**src/rtl/vram_seq_pkg.sv**
```systemverilog
// Shared definitions for the VRAM timing sequencer: FSM state codes,
// cycle-type encoding and the strobe bundle.
package vram_seq_pkg;

  localparam logic [2:0] S_IDLE = 3'd0;
  localparam logic [2:0] S_ROW  = 3'd1;
  localparam logic [2:0] S_COL  = 3'd2;
  localparam logic [2:0] S_XOE  = 3'd3;
  localparam logic [2:0] S_PRE  = 3'd4;
  localparam logic [2:0] S_REF  = 3'd5;

  typedef enum logic [1:0] {
    CYC_RD   = 2'd0,
    CYC_WR   = 2'd1,
    CYC_XFER = 2'd2,
    CYC_REF  = 2'd3
  } cyc_t;

  // Active-low DRAM control strobes; '1 is the idle (precharge) pattern.
  typedef struct packed {
    logic ras;
    logic cas;
    logic we;
    logic oe;
  } strobe_t;

  function automatic logic [7:0] row_of(input logic [15:0] addr);
    return addr[15:8];
  endfunction

  function automatic logic [7:0] col_of(input logic [15:0] addr);
    return addr[7:0];
  endfunction

endpackage

```
**src/rtl/vram_seq_if.sv**
```systemverilog
// Host-side handshake bundle of the sequencer: byte access, read response
// and row-transfer request.
interface vram_seq_if;
  logic        req_valid;
  logic        req_ready;
  logic        req_wr;
  logic [15:0] req_addr;
  logic [7:0]  req_wdata;
  logic        rsp_valid;
  logic [7:0]  rsp_rdata;
  logic        xfer_valid;
  logic        xfer_ready;
  logic [15:0] xfer_addr;

  modport master (
    output req_valid, req_wr, req_addr, req_wdata, xfer_valid, xfer_addr,
    input  req_ready, rsp_valid, rsp_rdata, xfer_ready
  );

  modport slave (
    input  req_valid, req_wr, req_addr, req_wdata, xfer_valid, xfer_addr,
    output req_ready, rsp_valid, rsp_rdata, xfer_ready
  );
endinterface

```
**src/rtl/vram_refresh_timer.sv**
```systemverilog
// Free-running refresh interval counter with a single-entry pending flag
// and the 8-bit RAS-only refresh row pointer.
module vram_refresh_timer #(
  parameter int unsigned REF_INTERVAL = 128
) (
  input  logic       MCLK,
  input  logic       reset,
  input  logic       clr_pending,
  input  logic       inc_row,
  output logic       pending,
  output logic [7:0] row
);

  localparam int unsigned CW = (REF_INTERVAL > 1) ? $clog2(REF_INTERVAL) : 1;
  localparam logic [CW-1:0] LAST = CW'(REF_INTERVAL - 1);

  logic [CW-1:0] cnt_q, cnt_d;
  logic          pend_q, pend_d;
  logic [7:0]    row_q, row_d;
  logic          expire;

  // NOTE: every variable gets its default at the top of always_comb, so no path leaves it unassigned and infers a latch.
  always_comb begin
    expire = (cnt_q == LAST);
    cnt_d  = expire ? '0 : cnt_q + CW'(1);
    pend_d = pend_q;
    if (expire) pend_d = 1'b1;
    // Clearing wins: an expiry landing while a refresh is already owed is absorbed.
    if (clr_pending) pend_d = 1'b0;
    row_d  = inc_row ? row_q + 8'd1 : row_q;
  end

  // NOTE: flops use non-blocking assignments so every register samples its pre-edge inputs.
  always_ff @(posedge MCLK) begin
    if (reset) begin
      cnt_q  <= '0;
      pend_q <= 1'b0;
      row_q  <= 8'd0;
    end else begin
      cnt_q  <= cnt_d;
      pend_q <= pend_d;
      row_q  <= row_d;
    end
  end

  assign pending = pend_q;
  assign row     = row_q;

endmodule

```
**src/rtl/vram_seq.sv**
```systemverilog
// Dual-port VRAM timing sequencer: arbitrates refresh, row transfer and
// byte access into registered RAS/CAS/WE/OE sequences, plus a serial-clock pulser.
module vram_seq
  import vram_seq_pkg::*;
#(
  parameter int unsigned T_RCD        = 2,
  parameter int unsigned T_CAS        = 2,
  parameter int unsigned T_RP         = 2,
  parameter int unsigned REF_INTERVAL = 128,
  parameter int unsigned T_REF        = 2
) (
  input  logic       MCLK,
  input  logic       reset,
  vram_seq_if.slave  host,
  input  logic       sc_req,
  output logic       sc_busy,
  input  logic       sd_enable,
  output logic       ram_RAS,
  output logic       ram_CAS,
  output logic       ram_WE,
  output logic       ram_OE,
  output logic       ram_SC,
  output logic       ram_SE,
  output logic [7:0] ram_AD,
  output logic [7:0] ram_RD_o,
  output logic       ram_RD_d,
  input  logic [7:0] ram_RD_i
);

  logic [2:0]  state_q, state_d;
  cyc_t        cyc_q, cyc_d;
  logic [7:0]  cnt_q, cnt_d;
  logic [15:0] addr_q, addr_d;
  logic [7:0]  wdata_q, wdata_d;
  strobe_t     stb_q, stb_d;
  logic [7:0]  ad_q, ad_d, rdo_q, rdo_d;
  logic        rdd_q, rdd_d, se_q, se_d;
  logic        rsp_valid_q, rsp_valid_d;
  logic [7:0]  rsp_rdata_q, rsp_rdata_d;
  logic [1:0]  sc_q, sc_d;
  logic        ref_pending, ref_clr, ref_inc;
  logic [7:0]  ref_row;
  logic        cas_last, xfer_hold;

  vram_refresh_timer #(.REF_INTERVAL(REF_INTERVAL)) u_ref (
    .MCLK        (MCLK),
    .reset       (reset),
    .clr_pending (ref_clr),
    .inc_row     (ref_inc),
    .pending     (ref_pending),
    .row         (ref_row)
  );

  always_comb begin
    state_d         = state_q;
    cyc_d           = cyc_q;
    addr_d          = addr_q;
    wdata_d         = wdata_q;
    host.req_ready  = 1'b0;
    host.xfer_ready = 1'b0;
    ref_clr         = 1'b0;
    ref_inc         = 1'b0;
    cas_last        = (cnt_q == 8'(T_CAS - 1));
    case (state_q)
      S_IDLE: if (!reset) begin
        if (ref_pending) begin
          state_d = S_REF;
          cyc_d   = CYC_REF;
          ref_clr = 1'b1;
        end else if (host.xfer_valid) begin
          host.xfer_ready = 1'b1;
          state_d         = S_ROW;
          cyc_d           = CYC_XFER;
          addr_d          = host.xfer_addr;
        end else if (host.req_valid) begin
          host.req_ready = 1'b1;
          state_d        = S_ROW;
          cyc_d          = host.req_wr ? CYC_WR : CYC_RD;
          addr_d         = host.req_addr;
          wdata_d        = host.req_wdata;
        end
      end
      S_ROW: if (cnt_q == 8'(T_RCD - 1)) state_d = S_COL;
      // A transfer only needs one CAS cycle before OE is raised to fire the load.
      S_COL: begin
        if (cyc_q == CYC_XFER) state_d = S_XOE;
        else if (cas_last)     state_d = S_PRE;
      end
      S_XOE: state_d = S_PRE;
      S_PRE: if (cnt_q == 8'(T_RP - 1)) state_d = S_IDLE;
      S_REF: if (cnt_q == 8'(T_REF - 1)) begin
        state_d = S_PRE;
        ref_inc = 1'b1;
      end
      default: state_d = S_IDLE;
    endcase
    cnt_d = (state_d != state_q) ? 8'd0 : cnt_q + 8'd1;

    rsp_valid_d = (state_q == S_COL) && (cyc_q == CYC_RD) && cas_last;
    rsp_rdata_d = rsp_valid_d ? ram_RD_i : rsp_rdata_q;
  end

  // Strobes are decoded from the next state and registered, so pins change only on MCLK.
  always_comb begin
    stb_d = '1;
    ad_d  = ad_q;
    rdo_d = rdo_q;
    rdd_d = 1'b1;
    case (state_d)
      S_ROW: begin
        stb_d.ras = 1'b0;
        stb_d.oe  = (cyc_d != CYC_XFER);
        ad_d      = row_of(addr_d);
      end
      S_COL: begin
        stb_d.ras = 1'b0;
        stb_d.cas = 1'b0;
        ad_d      = col_of(addr_d);
        if (cyc_d == CYC_WR) begin
          stb_d.we = 1'b0;
          rdd_d    = 1'b0;
          rdo_d    = wdata_d;
        end else begin
          stb_d.oe = 1'b0;
        end
      end
      S_XOE: begin
        stb_d.ras = 1'b0;
        stb_d.cas = 1'b0;
      end
      S_REF: begin
        stb_d.ras = 1'b0;
        ad_d      = ref_row;
      end
      default: ;
    endcase
  end

  always_comb begin
    xfer_hold = ((state_q == S_COL) && (cyc_q == CYC_XFER)) || (state_q == S_XOE);
    sc_busy   = (sc_q != 2'b00) || xfer_hold;
    case (sc_q)
      2'b00:   sc_d = (sc_req && !sc_busy) ? 2'b01 : 2'b00;
      2'b01:   sc_d = 2'b10;
      default: sc_d = 2'b00;
    endcase
    se_d = ~sd_enable;
  end

  always_ff @(posedge MCLK) begin
    if (reset) begin
      state_q     <= S_IDLE;
      cyc_q       <= CYC_RD;
      cnt_q       <= 8'd0;
      addr_q      <= 16'd0;
      wdata_q     <= 8'd0;
      stb_q       <= '1;
      ad_q        <= 8'd0;
      rdo_q       <= 8'd0;
      rdd_q       <= 1'b1;
      se_q        <= 1'b1;
      rsp_valid_q <= 1'b0;
      rsp_rdata_q <= 8'd0;
      sc_q        <= 2'b00;
    end else begin
      state_q     <= state_d;
      cyc_q       <= cyc_d;
      cnt_q       <= cnt_d;
      addr_q      <= addr_d;
      wdata_q     <= wdata_d;
      stb_q       <= stb_d;
      ad_q        <= ad_d;
      rdo_q       <= rdo_d;
      rdd_q       <= rdd_d;
      se_q        <= se_d;
      rsp_valid_q <= rsp_valid_d;
      rsp_rdata_q <= rsp_rdata_d;
      sc_q        <= sc_d;
    end
  end

  assign ram_RAS        = stb_q.ras;
  assign ram_CAS        = stb_q.cas;
  assign ram_WE         = stb_q.we;
  assign ram_OE         = stb_q.oe;
  assign ram_SC         = sc_q[0];
  assign ram_SE         = se_q;
  assign ram_AD         = ad_q;
  assign ram_RD_o       = rdo_q;
  assign ram_RD_d       = rdd_q;
  assign host.rsp_valid = rsp_valid_q;
  assign host.rsp_rdata = rsp_rdata_q;

endmodule

```
**src/flat_wrapper.sv**
```systemverilog
// flat-port wrapper written by rule: the top's interface ports become plain ports
module vram_seq_flat import vram_seq_pkg::*;
#(
  parameter int unsigned T_RCD        = 2,
  parameter int unsigned T_CAS        = 2,
  parameter int unsigned T_RP         = 2,
  parameter int unsigned REF_INTERVAL = 128,
  parameter int unsigned T_REF        = 2
)
  (MCLK, reset, sc_req, sc_busy, sd_enable, ram_RAS, ram_CAS, ram_WE, ram_OE, ram_SC, ram_SE, ram_AD, ram_RD_o, ram_RD_d, ram_RD_i, host_req_valid, host_req_wr, host_req_addr, host_req_wdata, host_xfer_valid, host_xfer_addr, host_req_ready, host_rsp_valid, host_rsp_rdata, host_xfer_ready);
  vram_seq_if host_i ();
  input  logic MCLK;
  input  logic reset;
  input  logic sc_req;
  output logic sc_busy;
  input  logic sd_enable;
  output logic ram_RAS;
  output logic ram_CAS;
  output logic ram_WE;
  output logic ram_OE;
  output logic ram_SC;
  output logic ram_SE;
  output logic [7:0] ram_AD;
  output logic [7:0] ram_RD_o;
  output logic ram_RD_d;
  input  logic [7:0] ram_RD_i;
  input wire logic [$bits(host_i.req_valid)-1:0] host_req_valid;
  input wire logic [$bits(host_i.req_wr)-1:0] host_req_wr;
  input wire logic [$bits(host_i.req_addr)-1:0] host_req_addr;
  input wire logic [$bits(host_i.req_wdata)-1:0] host_req_wdata;
  input wire logic [$bits(host_i.xfer_valid)-1:0] host_xfer_valid;
  input wire logic [$bits(host_i.xfer_addr)-1:0] host_xfer_addr;
  output wire logic [$bits(host_i.req_ready)-1:0] host_req_ready;
  output wire logic [$bits(host_i.rsp_valid)-1:0] host_rsp_valid;
  output wire logic [$bits(host_i.rsp_rdata)-1:0] host_rsp_rdata;
  output wire logic [$bits(host_i.xfer_ready)-1:0] host_xfer_ready;
  assign host_i.req_valid = host_req_valid;
  assign host_i.req_wr = host_req_wr;
  assign host_i.req_addr = host_req_addr;
  assign host_i.req_wdata = host_req_wdata;
  assign host_i.xfer_valid = host_xfer_valid;
  assign host_i.xfer_addr = host_xfer_addr;
  assign host_req_ready = host_i.req_ready;
  assign host_rsp_valid = host_i.rsp_valid;
  assign host_rsp_rdata = host_i.rsp_rdata;
  assign host_xfer_ready = host_i.xfer_ready;
  vram_seq #(.T_RCD(T_RCD), .T_CAS(T_CAS), .T_RP(T_RP), .REF_INTERVAL(REF_INTERVAL), .T_REF(T_REF)) u_core (.MCLK(MCLK), .reset(reset), .host(host_i), .sc_req(sc_req), .sc_busy(sc_busy), .sd_enable(sd_enable), .ram_RAS(ram_RAS), .ram_CAS(ram_CAS), .ram_WE(ram_WE), .ram_OE(ram_OE), .ram_SC(ram_SC), .ram_SE(ram_SE), .ram_AD(ram_AD), .ram_RD_o(ram_RD_o), .ram_RD_d(ram_RD_d), .ram_RD_i(ram_RD_i));
endmodule
```
**config.mk**
```make
export PLATFORM = asap7
export DESIGN_NAME = vram_seq_flat
export DESIGN_NICKNAME = d
export VERILOG_FILES = /design/src/rtl/vram_seq_pkg.sv /design/src/rtl/vram_seq_if.sv /design/src/rtl/vram_refresh_timer.sv /design/src/rtl/vram_seq.sv /design/src/flat_wrapper.sv
export SDC_FILE = /design/constraint.sdc
export NUM_CORES = 1
export LEC_CHECK = 0
export BUFFER_PORTS_ARGS = -buffer_cell BUFx4_ASAP7_75t_R
export CORE_MARGIN = 2
export CORE_UTILIZATION = 45
export CORNER = TC
export DETAILED_ROUTE_END_ITERATION = 8
export GPL_TIMING_DRIVEN = 0
export PLACE_DENSITY = 0.71
export RECOVER_POWER = 50
export REMOVE_ABC_BUFFERS = 1
export SLEW_MARGIN = 20
export SYNTH_ARGS = -nofsm -noshare
export SYNTH_HDL_FRONTEND = slang
export SYNTH_SLANG_ARGS = --single-unit
export TNS_END_PERCENT = 5
```
**constraint.sdc**
```tcl
# times in ps, capacitances in fF
create_clock -name MCLK -period 330 [get_ports MCLK]
set_input_delay 66 -clock MCLK [delete_from_list [all_inputs] [get_ports MCLK]]
set_output_delay 66 -clock MCLK [all_outputs]
set_load 10 [all_outputs]
```
**asap7_excerpts/config.mk**
```make
# Some lines of asap7/config.mk
# The design's config.mk overrides what is set with ?=.
export DONT_USE_CELLS          = *x1p*_ASAP7* *xp*_ASAP7*
export DONT_USE_CELLS          += SDF* ICG*
export IO_PLACER_H             ?= M4
export IO_PLACER_V             ?= M5
export PLACE_DENSITY ?= 0.60
export MIN_ROUTING_LAYER       ?= M2
export MIN_CLK_ROUTING_LAYER   ?= M4
export MAX_ROUTING_LAYER       ?= M7
```
**asap7_excerpts/tech.lef**
```lef
# Some lines of asap7/lef/asap7_tech_1x_201209.lef
LAYER M2
  TYPE ROUTING ;
  DIRECTION HORIZONTAL ;
  WIDTH 0.018 ;
  PITCH 0.045 0.036 ;
END M2
LAYER M3
  TYPE ROUTING ;
  DIRECTION VERTICAL ;
  PITCH 0.036 ;
  WIDTH 0.018 ;
END M3
LAYER M4
  TYPE ROUTING ;
  DIRECTION HORIZONTAL ;
  PITCH 0.048 ;
  WIDTH 0.024 ;
END M4
LAYER M5
  TYPE ROUTING ;
  DIRECTION VERTICAL ;
  PITCH 0.048 ;
  WIDTH 0.024 ;
END M5
LAYER M6
  TYPE ROUTING ;
  DIRECTION HORIZONTAL ;
  PITCH 0.064 ;
  WIDTH 0.032 ;
END M6
LAYER M7
  TYPE ROUTING ;
  DIRECTION VERTICAL ;
  PITCH 0.064 ;
  WIDTH 0.032 ;
  TYPE ROUTING ;
  DIRECTION VERTICAL ;
END M7
# Some lines of asap7/lef/asap7sc7p5t_28_R_1x_220121a.lef
SITE asap7sc7p5t
  CLASS CORE ;
  SIZE 0.054 BY 0.270 ;
END asap7sc7p5t
```
**asap7_excerpts/setRC.tcl**
```tcl
# Some lines of asap7/setRC.tcl
# kohm/um and fF/um, for estimates until the routed wires are extracted.
set_layer_rc -layer M2 -resistance 4.62311E-02 -capacitance 1.84542E-01
set_layer_rc -layer M3 -resistance 3.63251E-02 -capacitance 1.53955E-01
set_layer_rc -layer M4 -resistance 2.03083E-02 -capacitance 1.89434E-01
set_layer_rc -layer M5 -resistance 1.93005E-02 -capacitance 1.71593E-01
set_layer_rc -layer M6 -resistance 1.18619E-02 -capacitance 1.76146E-01
set_layer_rc -layer M7 -resistance 1.25311E-02 -capacitance 1.47030E-01
set_wire_rc -signal -resistance 3.23151E-02 -capacitance 1.73323E-01
set_wire_rc -clock -resistance 5.13971E-02 -capacitance 1.44549E-01
```
**asap7_excerpts/cells.lib**
```liberty
/* Excerpt of the cell library that the flow read, with its values unchanged. It holds, for a
   selection of cell families, the type with the most instances after synthesis of run 1. It also
   covers part of the worst setup path after layout of run 1. Some of that path's arcs have their
   delay table, with only the index points near the path's slews and loads. Units and nominal
   conditions, the same in each file, are given once. Everything else is left out. */
/* asap7/lib/NLDM/asap7sc7p5t_INVBUF_RVT_TT_nldm_220122.lib.gz */
library (asap7sc7p5t_INVBUF_RVT_TT_nldm_211120) {
  delay_model : table_lookup;
  capacitive_load_unit (1,ff);
  leakage_power_unit : "1pW";
  time_unit : "1ps";
  voltage_unit : "1V";
  nom_temperature : 25;
  nom_voltage : 0.7;
  operating_conditions (PVT_0P7V_25C) {
    process : 1;
    temperature : 25;
    voltage : 0.7;
  }
  lu_table_template (delay_template_7x7_x1) {
    variable_1 : input_net_transition;
    variable_2 : total_output_net_capacitance;
  }
  cell (BUFx12f_ASAP7_75t_R) {
    area : 0.26244;
    pin (Y) {
      direction : output;
      function : "A";
      max_capacitance : 368.64;
      timing () {
        related_pin : "A";
        timing_sense : positive_unate;
        timing_type : combinational;
        cell_fall (delay_template_7x7_x1) {
          index_1 ("5, 10, 20");
          index_2 ("5.76, 11.52");
          values ( \
            "16.2531, 18.6136", \
            "18.1214, 20.4883", \
            "21.6225, 23.9807" \
          );
        }
      }
    }
    pin (A) {
      direction : input;
      capacitance : 2.34288;
    }
  }
  cell (BUFx4f_ASAP7_75t_R) {
    area : 0.11664;
    pin (Y) {
      direction : output;
      function : "A";
      max_capacitance : 184.32;
      timing () {
        related_pin : "A";
        timing_sense : positive_unate;
        timing_type : combinational;
        cell_rise (delay_template_7x7_x1) {
          index_1 ("5, 10");
          index_2 ("23.04, 46.08");
          values ( \
            "37.3911, 60.3865", \
            "39.1462, 62.1463" \
          );
        }
      }
    }
    pin (A) {
      direction : input;
      capacitance : 1.00419;
    }
  }
  cell (INVx1_ASAP7_75t_R) {
    area : 0.04374;
    leakage_power () {
      value : 51.1588;
    }
    pin (Y) {
      direction : output;
      function : "!A";
      max_capacitance : 46.08;
    }
    pin (A) {
      direction : input;
      capacitance : 0.619928;
    }
  }
  cell (INVx6_ASAP7_75t_R) {
    area : 0.11664;
    pin (Y) {
      direction : output;
      function : "!A";
      max_capacitance : 368.64;
      timing () {
        related_pin : "A";
        timing_sense : negative_unate;
        timing_type : combinational;
        cell_fall (delay_template_7x7_x1) {
          index_1 ("80, 160");
          index_2 ("23.04, 46.08");
          values ( \
            "38.0966, 54.836", \
            "51.2508, 74.3376" \
          );
        }
      }
    }
    pin (A) {
      direction : input;
      capacitance : 3.48244;
    }
  }
}
/* asap7/lib/NLDM/asap7sc7p5t_SEQ_RVT_TT_nldm_220123.lib */
library (asap7sc7p5t_SEQ_RVT_TT_nldm_220123) {
  cell (DFFHQNx1_ASAP7_75t_R) {
    area : 0.2916;
    leakage_power () {
      value : 229.737;
    }
    pin (QN) {
      direction : output;
      function : "IQN";
      max_capacitance : 46.08;
    }
    pin (CLK) {
      direction : input;
      capacitance : 0.474736;
    }
    pin (D) {
      direction : input;
      capacitance : 0.558822;
    }
    ff (IQN,IQNN) {
      clocked_on : "CLK";
      next_state : "!D";
    }
  }
}
/* asap7/lib/NLDM/asap7sc7p5t_SIMPLE_RVT_TT_nldm_211120.lib.gz */
library (asap7sc7p5t_SIMPLE_RVT_TT_nldm_211120) {
  lu_table_template (delay_template_7x7_x1) {
    variable_1 : input_net_transition;
    variable_2 : total_output_net_capacitance;
  }
  cell (AND2x2_ASAP7_75t_R) {
    area : 0.08748;
    leakage_power () {
      value : 149.786;
    }
    pin (Y) {
      direction : output;
      function : "(A * B)";
      max_capacitance : 92.16;
    }
    pin (A) {
      direction : input;
      capacitance : 0.483326;
    }
    pin (B) {
      direction : input;
      capacitance : 0.526322;
    }
  }
  cell (AND3x4_ASAP7_75t_R) {
    area : 0.20412;
    pin (Y) {
      direction : output;
      function : "(A * B * C)";
      max_capacitance : 184.32;
      timing () {
        related_pin : "B";
        timing_sense : positive_unate;
        timing_type : combinational;
        cell_fall (delay_template_7x7_x1) {
          index_1 ("40, 80");
          index_2 ("2.88, 5.76");
          values ( \
            "38.1604, 41.6169", \
            "50.0056, 53.6619" \
          );
        }
      }
      timing () {
        related_pin : "C";
        timing_sense : positive_unate;
        timing_type : combinational;
        cell_fall (delay_template_7x7_x1) {
          index_1 ("10, 20, 40");
          index_2 ("2.88, 5.76");
          values ( \
            "29.1623, 32.6769", \
            "32.6941, 36.2217", \
            "40.268, 43.7682" \
          );
        }
      }
    }
    pin (A) {
      direction : input;
      capacitance : 0.994911;
    }
    pin (B) {
      direction : input;
      capacitance : 0.952843;
    }
    pin (C) {
      direction : input;
      capacitance : 0.984791;
    }
  }
  cell (NOR2x1_ASAP7_75t_R) {
    area : 0.08748;
    leakage_power () {
      value : 82.0628;
    }
    pin (Y) {
      direction : output;
      function : "(!A * !B)";
      max_capacitance : 46.08;
    }
    pin (A) {
      direction : input;
      capacitance : 1.00136;
    }
    pin (B) {
      direction : input;
      capacitance : 1.01718;
    }
  }
  cell (OR3x1_ASAP7_75t_R) {
    area : 0.08748;
    leakage_power () {
      value : 98.7865;
    }
    pin (Y) {
      direction : output;
      function : "(A) + (B) + (C)";
      max_capacitance : 46.08;
    }
    pin (A) {
      direction : input;
      capacitance : 0.591509;
    }
    pin (B) {
      direction : input;
      capacitance : 0.553062;
    }
    pin (C) {
      direction : input;
      capacitance : 0.553348;
    }
  }
}
```
* The excerpt's cells in the synthesized netlist of run 1
Cells by type:
- INVx1 | count 86, area 3.762 um2
- DFFHQNx1 | count 85, area 24.786 um2
- NOR2x1 | count 30, area 2.624 um2
- AND2x2 | count 23, area 2.012 um2
- OR3x1 | count 20, area 1.750 um2
- BUFx4f | count 1, area 0.117 um2
- other types (28) | count 188, area 21.885 um2
- all cells | count 433, area 56.935 um2

* Slew, load and delay along the final worst setup path of run 1
With extracted wires. A load is pins plus wire; the timer also models wire resistance, so a delay can differ from the table's value at that load.
Launch: path type input to output, arrival at the input port 66.0 ps
Arc by arc:
- BUFx4f | pins A to Y, edge in and out rise to rise, wire delay to the input 0.1 ps, input transition 0.3 ps, fanout 41, output load 39.61 fF, cell delay 36.0 ps, output arrival 102.1 ps
- INVx6 | pins A to Y, edge in and out rise to fall, wire delay to the input 28.9 ps, input transition 132.4 ps, fanout 33, output load 23.56 fF, cell delay 44.2 ps, output arrival 175.2 ps
- AND3x4 | pins B to Y, edge in and out fall to fall, wire delay to the input 3.1 ps, input transition 61.2 ps, fanout 3, output load 2.69 fF, cell delay 44.1 ps, output arrival 222.4 ps
- AND3x4 | pins C to Y, edge in and out fall to fall, wire delay to the input 0.3 ps, input transition 12.6 ps, fanout 1, output load 3.23 fF, cell delay 30.2 ps, output arrival 252.9 ps
- BUFx12f | pins A to Y, edge in and out fall to fall, wire delay to the input 0.8 ps, input transition 13.3 ps, fanout 1, output load 10.26 fF, cell delay 20.6 ps, output arrival 274.3 ps
End of the path: arrival 275.5 ps, data required time 264.0 ps, path slack -11.5 ps

==> results of run 1 <==
==> worst max-delay path by stage <==
stage | startpoint | endpoint | slack (ps) | cells past startpoint
2_1_floorplan | reset | u_core.ram_WE | -84 | 6
3_3_place_gp | reset | u_core.ram_WE | -245 | 7
3_5_place_dp | reset | u_core.ram_WE | -250 | 7
4_1_cts | u_core.state_q[2] | sc_busy | -14 | 6
5_1_grt | u_core.state_q[0] | sc_busy | -16 | 6
6_report | reset | host_xfer_ready | -11 | 5
==> cell type report <==
cell class / count / share of cell area
clock inverters: 1 / 0.001016
inverters: 86 / 0.05387
repair buffers: 117 / 0.1677
clock buffers: 12 / 0.01891
well taps: 82 / 0.03334
flip-flops and latches: 85 / 0.3462
multi-input cells: 237 / 0.3789
==> critical path, stage by stage <==
cell     delay, ps
BUFx4f          36
INVx6           44
AND3x4          44
AND3x4          30
BUFx12f         21
==> per-layer routing <==
layer,routed length [um],vias to the layer above,global-route usage
M7,1,-,0.0007453
M6,0,2,0.0005265
M3,557,207,0.1165
M4,120,64,0.03245
M1,-,1665,-
M2,461,2155,0.1330
M5,64,2,0.02649
==> sequential cells by signal, indices dropped and copies added (netlist names), 3 cells and up <==
name	count
u_core.cnt_q	8
u_core.addr_q	16
u_core.u_ref.cnt_q	7
u_core.u_ref.row	8
u_core.state_q	3
u_core.ram_RD_o	8
u_core.ram_AD	8
u_core.wdata_q	8
u_core.host.rsp_rdata	8
==> cell usage in the layout (no fill, tap or decap), types with 5 or more instances in the layout <==
cell,n
OR2x2,5
AND2x2,22
DFFHQNx1,82
OR4x1,12
BUFx6f,6
NOR2x1,30
NAND2x1,12
BUFx4,94
AND3x1,17
AOI22x1,8
OR3x1,19
INVx1,83
AO222x2,16
AO21x1,17
BUFx3,24
AND4x1,8
XOR2x2,10
AOI211x1,10
OAI21x1,8
OA211x2,19
==> what timing repair did <==
item | in CTS | in global routing
resized for setup | 29 | 4
setup buffers | 18 | 10
endpoints found under the setup margin | 40 | 33
pin swaps | 6 | 8
==> stage by stage <==
stage	setup TNS (ps)	cell area [um^2]	power, mW	cells	util
after floorplan	-1512	54.78	0.5205	408	-
after global placement	-5956	66.25	0.5745	579	0.5354
after detailed placement	-6129	66.25	0.5755	579	0.5354
after CTS	-21.99	70.73	0.7504	610	0.5716
after global routing	-160.3	71.72	0.7749	620	0.5796
final	-64.53	71.72	0.7510	620	0.5796
==> power breakdown <==
group | switching, mW | internal [mW] | total [mW]
combinational | 0.123 | 0.106 | 0.228
sequential | 0.0126 | 0.341 | 0.353
clock | 0.0955 | 0.0741 | 0.170
total | 0.231 | 0.520 | 0.751
==> cells by family (layout without fill, tap and decap cells) <==
| kind of cell | after synthesis | after routing |
|---|---|---|
| compound gates | 86 | 86 |
| xor+xnor | 13 | 13 |
| buf+inv | 111 | 216 |
| flops | 85 | 85 |
| simple gates | 138 | 138 |
==> results.py, run 1 <==
metrics = {
    "yosys": {
        "synth-simple-area-share": 0.2228,
        "synth_xor_area_frac": 0.03662,
        "yosysTopAreaCell": "DFFHQNx1",
        "synthFlopType": "DFFHQNx1",
        "syn_inst": 433,
        "yosysUniqueCellTypes": 34,
        "synth_most_common_cell": "INVx1",
        "synth_compound_area_frac": 0.2013,
        "async_flop_share": 0,
        "yosysSeqAreaShare": 0.4353,
        "synth_adder_area_share": 0,
        "ys_warn_count": 1,
        "synth_top_cell_area_share": 0.4353,
        "synth_comb_area_leader": "simple AND/OR/NAND/NOR gates",
        "avgSynthCellArea_um2": 0.1315,
        "synthTopCellsByArea": "DFFHQNx1 (44%), INVx1 (6.6%), AO222x2 (4.9%)",
        "synthesis.area_um2": 56.94,
        "synthTopCellsByCount": "INVx1 (86), DFFHQNx1 (85), NOR2x1 (30), AND2x2 (23)",
        "synth-seq-cells": 85,
    },
    "global_routing": {
        "grt_max_degree": 42,
        "grt-ovfl-total": 0,
        "grt_pass1_vias": 3875,
        "grt.total_usage": 0.06279,
        "grt_pass1_wl_um": 1886,
    },
    "finish": {
        "area_growth_pct": 25.97,
        "nets": 591,
        "nFillCells": 643,
        "insertedDiodeCount": 0,
        "multi_input_area_um2": 27.18,
        "final-seq-area_um2": 24.83,
        "drive_gt1_frac": 0.4257,
    },
    "placed_design": {
        "preCtsSetupSlack_ps": -250.1,
        "gp_congestion": 0.5646,
        "hpwl_um": 861.8,
        "io_buffers": 89,
    },
    "cts": {
        "cts-root-buf": "BUFx4",
        "cts_tree": "built",
        "cts_hold_buf": 0,
        "clkLatencyLatePin_ps": 64,
        "clkTransAtPathRegs_ps": 24,
        "clock_path_buffers": 2,
        "cts_buffers": 9,
        "cts.htree.levels": 3,
        "cts.sinks": 85,
    },
    "sta": {
        "post-route-period-util": 1.035,
        "clock_skew_ps": 3.874,
        "fin_ws_ps": -11.47,
        "max-slew-margin-rel": 0.5854,
        "slew_viol_final": 0,
        "max_freq_mhz": 2928,
        "finalSetupViolations": 14,
        "max_slew.worst_pin.slew_ps": 132.7,
        "min_period_ps": 341.5,
        "rsz0062_at_grt": "yes",
        "hold_viol_final": 0,
        "finalHoldWorstSlack_ps": 14.31,
    },
    "die": {
        "dieWidth_um": 15.25,
        "chipHeight_um": 15.25,
        "io_pins": 90,
        "initial_core_util": 0.4601,
        "die_area_um2": 232.5,
        "num_rows": 41,
        "fp.coreArea_um2": 123.7,
    },
    "critical_path": {
        "worstPathRequired_ps": 264,
        "rrSetupSlack_ps": -7,
        "worst_ep_arrival_time_ps": 275,
        "cp-start-kind": "input pin",
        "worstReg2RegEnd": "u_core.ram_AD[5]",
        "end_kind": "primary output",
        "r2r.worst_path.cells": 8,
        "path_max_fanout": 41,
        "timing.rr.start": "u_core.state_q[0]",
        "crit_type": "in2out",
    },
    "route": {
        "wirelength_um": 1205,
        "ant_nets": 0,
        "vias": 4095,
        "remaining_drc_errors": 0,
        "viasPerCell": 6.605,
        "first_iter_violations": 151,
        "firstDrtPassIters": 4,
        "wl_per_cell_um": 1.944,
    },
    "power_and_ir_drop": {
        "p_leak_nw": 68.39,
        "power_density_nw_per_um2": 10470,
        "ir_worst_vdd_v": 0.005960,
    },
    "min_path": {
        "holdPathEnd": "u_core.ram_SE",
        "hold_depth": 2,
        "worstHoldStart": "sd_enable",
        "worstHoldPathType": "in2reg",
    },
    "outcome": {
        "violations": "negative setup slack",
        "run_status": "finished with violations",
    },
    "job": {
        "cap_violations": 0,
    },
}
(Power assumes the default switching activity.)
==> run 2, diff against run 1 <==
==> constraint.sdc (replaced) <==
# times in ps, capacitances in fF
create_clock -name MCLK -period 330 [get_ports MCLK]
set_input_delay 82.5 -clock MCLK [delete_from_list [all_inputs] [get_ports MCLK]]
set_output_delay 82.5 -clock MCLK [all_outputs]
set_load 10 [all_outputs]
==> run 2 against run 1 <==
The run still ends with negative setup slack unresolved; clock skew up 0.75 ps; clock power about the same; count of clock-buffer cells in the layout unchanged; global-route usage up 0.18 points; sequential power about the same; register-to-register slack worse by 6 ps; die area unchanged; non-clock buffer count down 2; via count up 0.78%; setup slack worse by 12 ps; critical endpoint unchanged.
==> results.py, run 2 (synthesis results as in run 1) <==
metrics = {
    "outcome": {
        "run_status": "finished with violations",
        "violations": "negative setup slack",
    },
    "cts": {
        "cts.htree.levels": 3,
        "cts.sinks": 85,
        "cts_tree": "built",
        "clock_path_buffers": 2,
        "clkLatencyLatePin_ps": 64,
        "cts_buffers": 9,
        "clkTransAtPathRegs_ps": 25,
        "cts-root-buf": "BUFx4",
    },
    "placed_design": {
        "gp_congestion": 0.5646,
        "preCtsSetupSlack_ps": -266.6,
        "place_area_um2": 66.25,
        "io_buffers": 89,
        "hpwl_um": 861.8,
        "dp.cells": 579,
    },
    "finish": {
        "drive_gt1_frac": 0.4246,
        "final_cell_mix": "INVx1 (82), DFFHQNx1 (82), BUFx4 (74)",
        "largest_reg_flops": 16,
        "fin_cells": 619,
        "insertedDiodeCount": 0,
        "design_area_um2": 71.18,
        "nFillCells": 672,
        "area_growth_pct": 25.02,
        "regMostFlops": "u_core.addr_q",
        "nets": 590,
    },
    "critical_path": {
        "crit_chain": "BUFx4f -> INVx8 -> AND3x4 -> AND3x4 -> BUFx6f",
        "path_buf_inv": 3,
        "worstPathRequired_ps": 248,
        "cp.depth": 5,
        "crit_type": "in2out",
        "rrSetupSlack_ps": -13,
        "cpMaxStageDelayCell": "BUFx4f",
        "worst_ep_arrival_time_ps": 271,
        "slowest_delay_ps": 42,
        "r2r.worst_path.cells": 7,
        "path_max_fanout": 42,
        "end_kind": "primary output",
        "crit_family": "buffers and inverters",
        "cp-start-kind": "input pin",
        "crit_path_frequent_cell": "AND3x4",
    },
    "route": {
        "route.m4.wl_um": 130,
        "firstDrtPassIters": 4,
        "wl_m3_um": 556,
        "remaining_drc_errors": 0,
        "viasPerCell": 6.667,
        "wl_per_cell_um": 1.961,
        "first_iter_violations": 165,
        "drt-m2-wl_um": 461,
        "vias": 4127,
        "wirelength_um": 1214,
        "ant_nets": 0,
    },
    "power_and_ir_drop": {
        "p_int_uw": 516.1,
        "ir_worst_vdd_v": 0.005914,
        "clock_power_share": 0.227,
        "p_sw_frac": 0.3088,
        "comb_power_share": 0.300,
        "power_density_nw_per_um2": 10490,
        "p_switching_uw": 230.6,
        "power_uw": 746.7,
        "p_leak_nw": 66.61,
        "seqPwrFrac": 0.473,
    },
    "die": {
        "die_area_um2": 232.5,
        "initial_core_util": 0.4601,
        "dieWidth_um": 15.25,
        "fp.coreArea_um2": 123.7,
        "chipHeight_um": 15.25,
        "num_rows": 41,
        "io_pins": 90,
    },
    "sta": {
        "max_slew.worst_pin.slew_ps": 136.0,
        "clock_skew_ps": 4.628,
        "min_period_ps": 353.5,
        "hold_viol_final": 0,
        "post-route-period-util": 1.071,
        "fin_ws_ps": -23.55,
        "max_freq_mhz": 2828,
        "rsz0062_at_grt": "yes",
        "slew_viol_final": 0,
        "max-slew-margin-rel": 0.5750,
        "finalSetupViolations": 20,
        "setup_tns_ps": -228.4,
    },
    "global_routing": {
        "grt_max_degree": 43,
        "grt.total_usage": 0.06464,
        "grt_pass1_wl_um": 1941,
        "grt-ovfl-total": 0,
        "grt_pass1_vias": 3945,
    },
    "job": {
        "cap_violations": 0,
    },
    "min_path": {
        "worstHoldPathType": "in2reg",
        "hold_depth": 2,
    },
}
run 2: cell count changes in the layout (fill, tap and decap cells not counted), moves of 2 or more:
cell,before,now
BUFx4f,3,5
BUFx2,0,21
BUFx4,94,74
BUFx3,24,19
run 2: final cells by class:
class                      instances  area, um^2  share of cell area
clock buffer                      12       1.356             0.01905
clock inverter                     1     0.07290            0.001024
sequential                        85       24.83              0.3488
timing repair inverter             1     0.08748            0.001229
multi-input combinational        237       27.22              0.3824
tap                               82       2.391             0.03359
timing repair buffer             115       11.31              0.1590
inverter                          86       3.907             0.05490
run 2: what timing repair did:
item                                    4_1_cts  5_1_grt
cloned                                        1        0
endpoints found under the hold margin         0        0
pin swaps                                    15       14
setup buffers                                26        0
endpoints found under the setup margin       40       28
hold buffers                                  0        0
resized for setup                            37        1
run 2: metrics by stage:
stage | hold slack [ps] | util
floorplan | 50.96 | -
global placement | 52.41 | 0.5354
detailed placement | 52.68 | 0.5354
CTS | 28.70 | 0.5804
global route | 27.08 | 0.5752
finish | 30.68 | 0.5752
run 2: power groups by stage:
stage	logic (mW)	registers, mW	clock network, mW
floorplan	0.155	0.366	0
global placement	0.207	0.367	0
detailed placement	0.208	0.367	0
CTS	0.230	0.353	0.173
global route	0.234	0.355	0.182
finish	0.224	0.353	0.169
run 2: worst paths after layout:
check / start / to
worst max-delay path: reset / host_xfer_ready
worst max register to register: u_core.state_q[0] / u_core.cnt_q[4]
worst min-delay path: sd_enable / u_core.ram_SE
worst min register to register: u_core.ram_RD_o[5] / u_core.ram_RD_o[5]
run 2: layer usage:
metal	vias up	part of all wire	global-route usage
M7	-	0	0
M6	0	0	0
M5	0	0.054	0.02702
M4	65	0.11	0.03245
M3	240	0.46	0.1211
M2	2159	0.38	0.1374
M1	1663	-	-
==> run 3, diff against run 2 <==
- ABC_AREA: not set -> 1
- CORE_UTILIZATION: 45 -> 25
- PLACE_DENSITY: 0.71 -> 0.46
==> run 3 against run 2 <==
The run still ends with negative setup slack unresolved; non-clock buffer count shrank 4; final cell count grew 24%; first-iteration DRC count shrank 61%; maximum frequency shrank 3.5%; sequential share of layout area shrank 4.9 points; critical endpoint is now sc_busy.
==> results.py, run 3 <==
metrics = {
    "finish": {
        "multi_input_area_um2": 37.62,
        "drive_gt1_frac": 0.3473,
        "nFillCells": 1267,
        "final_cell_mix": "NOR2x1 (89), DFFHQNx1 (83), INVx1 (75), BUFx4 (75), AO21x1 (29)",
        "layout_commonest_cell": "NOR2x1",
        "fin_cells": 765,
        "insertedDiodeCount": 0,
        "regMostFlops": "u_core.addr_q",
        "area_growth_pct": 22.67,
        "final-seq-area_um2": 24.82,
        "largest_reg_flops": 16,
        "nets": 696,
    },
    "min_path": {
        "worstHoldPathType": "in2reg",
    },
    "sta": {
        "max_slew.worst_pin.slew_ps": 137.2,
        "clock_skew_ps": 3.949,
        "fin_ws_ps": -36.33,
        "min_period_ps": 366.3,
        "max-slew-margin-rel": 0.5713,
        "finalSetupViolations": 28,
        "max_freq_mhz": 2730,
        "rsz0062_at_grt": "yes",
        "hold_viol_final": 0,
        "post-route-period-util": 1.110,
        "slew_viol_final": 0,
    },
    "yosys": {
        "synth_most_common_cell": "NOR2x1",
        "synthesis.area_um2": 67.48,
        "synth_top_cell_area_share": 0.3673,
        "syn_inst": 541,
        "yosysTopAreaCell": "DFFHQNx1",
        "synthFlopType": "DFFHQNx1",
        "yosysSeqAreaShare": 0.3673,
        "avgSynthCellArea_um2": 0.1247,
        "synthTopCellsByArea": "DFFHQNx1 (37%), NOR2x1 (12%), INVx1 (5.1%)",
        "synthTopCellsByCount": "NOR2x1 (93), DFFHQNx1 (85), INVx1 (79), AO21x1 (29), AND2x2 (28)",
        "yosysUniqueCellTypes": 30,
        "async_flop_share": 0,
        "ys_warn_count": 1,
        "synth-seq-cells": 85,
    },
    "critical_path": {
        "path_max_fanout": 4,
        "worst_ep_arrival_time_ps": 284,
        "worstPathRequired_ps": 248,
        "crit_type": "reg2out",
        "cp-start-kind": "register",
        "end_kind": "primary output",
    },
    "cts": {
        "clkTransAtPathRegs_ps": 26,
        "cts.sinks": 85,
        "cts.htree.levels": 3,
        "cts_hold_buf": 0,
        "clkLatencyLatePin_ps": 65,
        "cts_tree": "built",
        "clock_path_buffers": 2,
        "cts-root-buf": "BUFx4",
        "cts_buffers": 9,
    },
    "placed_design": {
        "io_buffers": 89,
        "gp_congestion": 0.5395,
        "dp.cells": 733,
        "hpwl_um": 1150,
    },
    "die": {
        "chipHeight_um": 20.43,
        "dieWidth_um": 20.43,
        "initial_core_util": 0.2546,
        "io_pins": 90,
        "fp.coreArea_um2": 265.1,
        "die_area_um2": 417.3,
        "num_rows": 60,
    },
    "global_routing": {
        "grt_pass1_wl_um": 2299,
        "grt_pass1_vias": 4474,
        "grt-ovfl-total": 0,
        "grt_max_degree": 30,
        "grt.total_usage": 0.04339,
    },
    "route": {
        "firstDrtPassIters": 2,
        "route.m4.wl_um": 137,
        "viasPerCell": 5.957,
        "vias": 4557,
        "drt-m2-wl_um": 651,
        "ant_nets": 0,
        "wirelength_um": 1479,
        "remaining_drc_errors": 0,
        "wl_m3_um": 628,
        "wl_per_cell_um": 1.933,
        "first_iter_violations": 64,
    },
    "job": {
        "cap_violations": 0,
    },
    "power_and_ir_drop": {
        "power_mw": 1.335,
        "p_leak_nw": 73.05,
        "power_density_nw_per_um2": 16130,
        "ir_worst_vdd_v": 0.005646,
    },
    "outcome": {
        "violations": "negative setup slack",
        "run_status": "finished with violations",
    },
}
==> run 3: cell count changes after synthesis, sizes merged, moves of 11 or more <==
| cell | change |
|---|---|
| OA21 | +21 |
| NAND3 | +15 |
| OAI21 | +18 |
| NAND2 | +16 |
| NOR2 | +66 |
| AO21 | +11 |
| AOI21 | +24 |
| AO222 | -16 |
| OA211 | -18 |
==> run 3: path summary, 6_finish.rpt <==
| path | cells after the start | to | slack (ps) | from |
|---|---|---|---|---|
| setup / recovery | 7 | sc_busy | -36 | u_core.state_q[1] |
| hold / removal | 2 | u_core.ram_SE | 29 | sd_enable |
| setup reg to reg | 12 | u_core.ram_AD[5] | -33 | u_core.state_q[2] |
| hold reg to reg | 1 | u_core.ram_RD_o[3] | 54 | u_core.ram_RD_o[3] |
==> run 3: per-stage QoR <==
step | hold WS, ps | cell area (um^2) | TNS [ps] | worst slack, ps | util
final | 28.68 | 82.77 | -651.4 | -36.33 | 0.3123
after global routing | 21.84 | 82.77 | -1087 | -50.46 | 0.3123
after CTS | 24.41 | 83.50 | -480.6 | -39.46 | 0.3150
after detailed placement | 53.45 | 79.14 | -2813 | -122.7 | 0.2986
after global placement | 53.72 | 78.22 | -6370 | -176.3 | 0.2951
after floorplan | 52.14 | 65.64 | -2441 | -118.4 | -
==> run 3: area by class of cell <==
| type | count | area share |
|---|---|---|
| tap | 120 | 0.04228 |
| clock inverter | 2 | 0.002290 |
| inverter | 85 | 0.04721 |
| timing repair buffer | 111 | 0.1367 |
| clock buffer | 13 | 0.01726 |
| sequential | 85 | 0.2998 |
| multi-input combinational | 349 | 0.4545 |
==> run 3: where the power goes <==
| group | total, mW | switching (mW) | internal [mW] |
|---|---|---|---|
| Clock | 0.185 | 0.106 | 0.0792 |
| Sequential | 0.424 | 0.0284 | 0.396 |
| Combinational | 0.725 | 0.452 | 0.274 |
==> run 3: timing repair <==
| action | in CTS | in global routing |
|---|---|---|
| pin swaps | 7 | 1 |
| setup buffers | 17 | 0 |
| gates resized for setup | 26 | 0 |
| gates cloned | 0 | 0 |
| setup endpoints to repair | 45 | 29 |
==> run 3: cells by family after synthesis <==
kind of cell / share of synthesized area
buffers and inverters: 0.08384
and+or+nand+nor: 0.3142
DFF: 0.3673
AOI/OAI and AO/OA: 0.2109
xor gates and xnor gates: 0.02377
==> run 3: critical path, cell delays in order (launching register included) <==
cell and delay (ps):
DFFHQNx1 61, INVx2 21, NAND3x2 25, NOR2x2 19, INVx2 17, AND4x1 37, INVx1 13, BUFx6f 23
==> run 3: routing by layer <==
metal	GRT usage	vias to the layer above	share of wire
M7	0	-	0
M6	0	0	0
M5	0.01644	0	0.041
M4	0.02013	51	0.093
M3	0.07675	161	0.42
M2	0.1006	2416	0.44
M1	-	1929	-
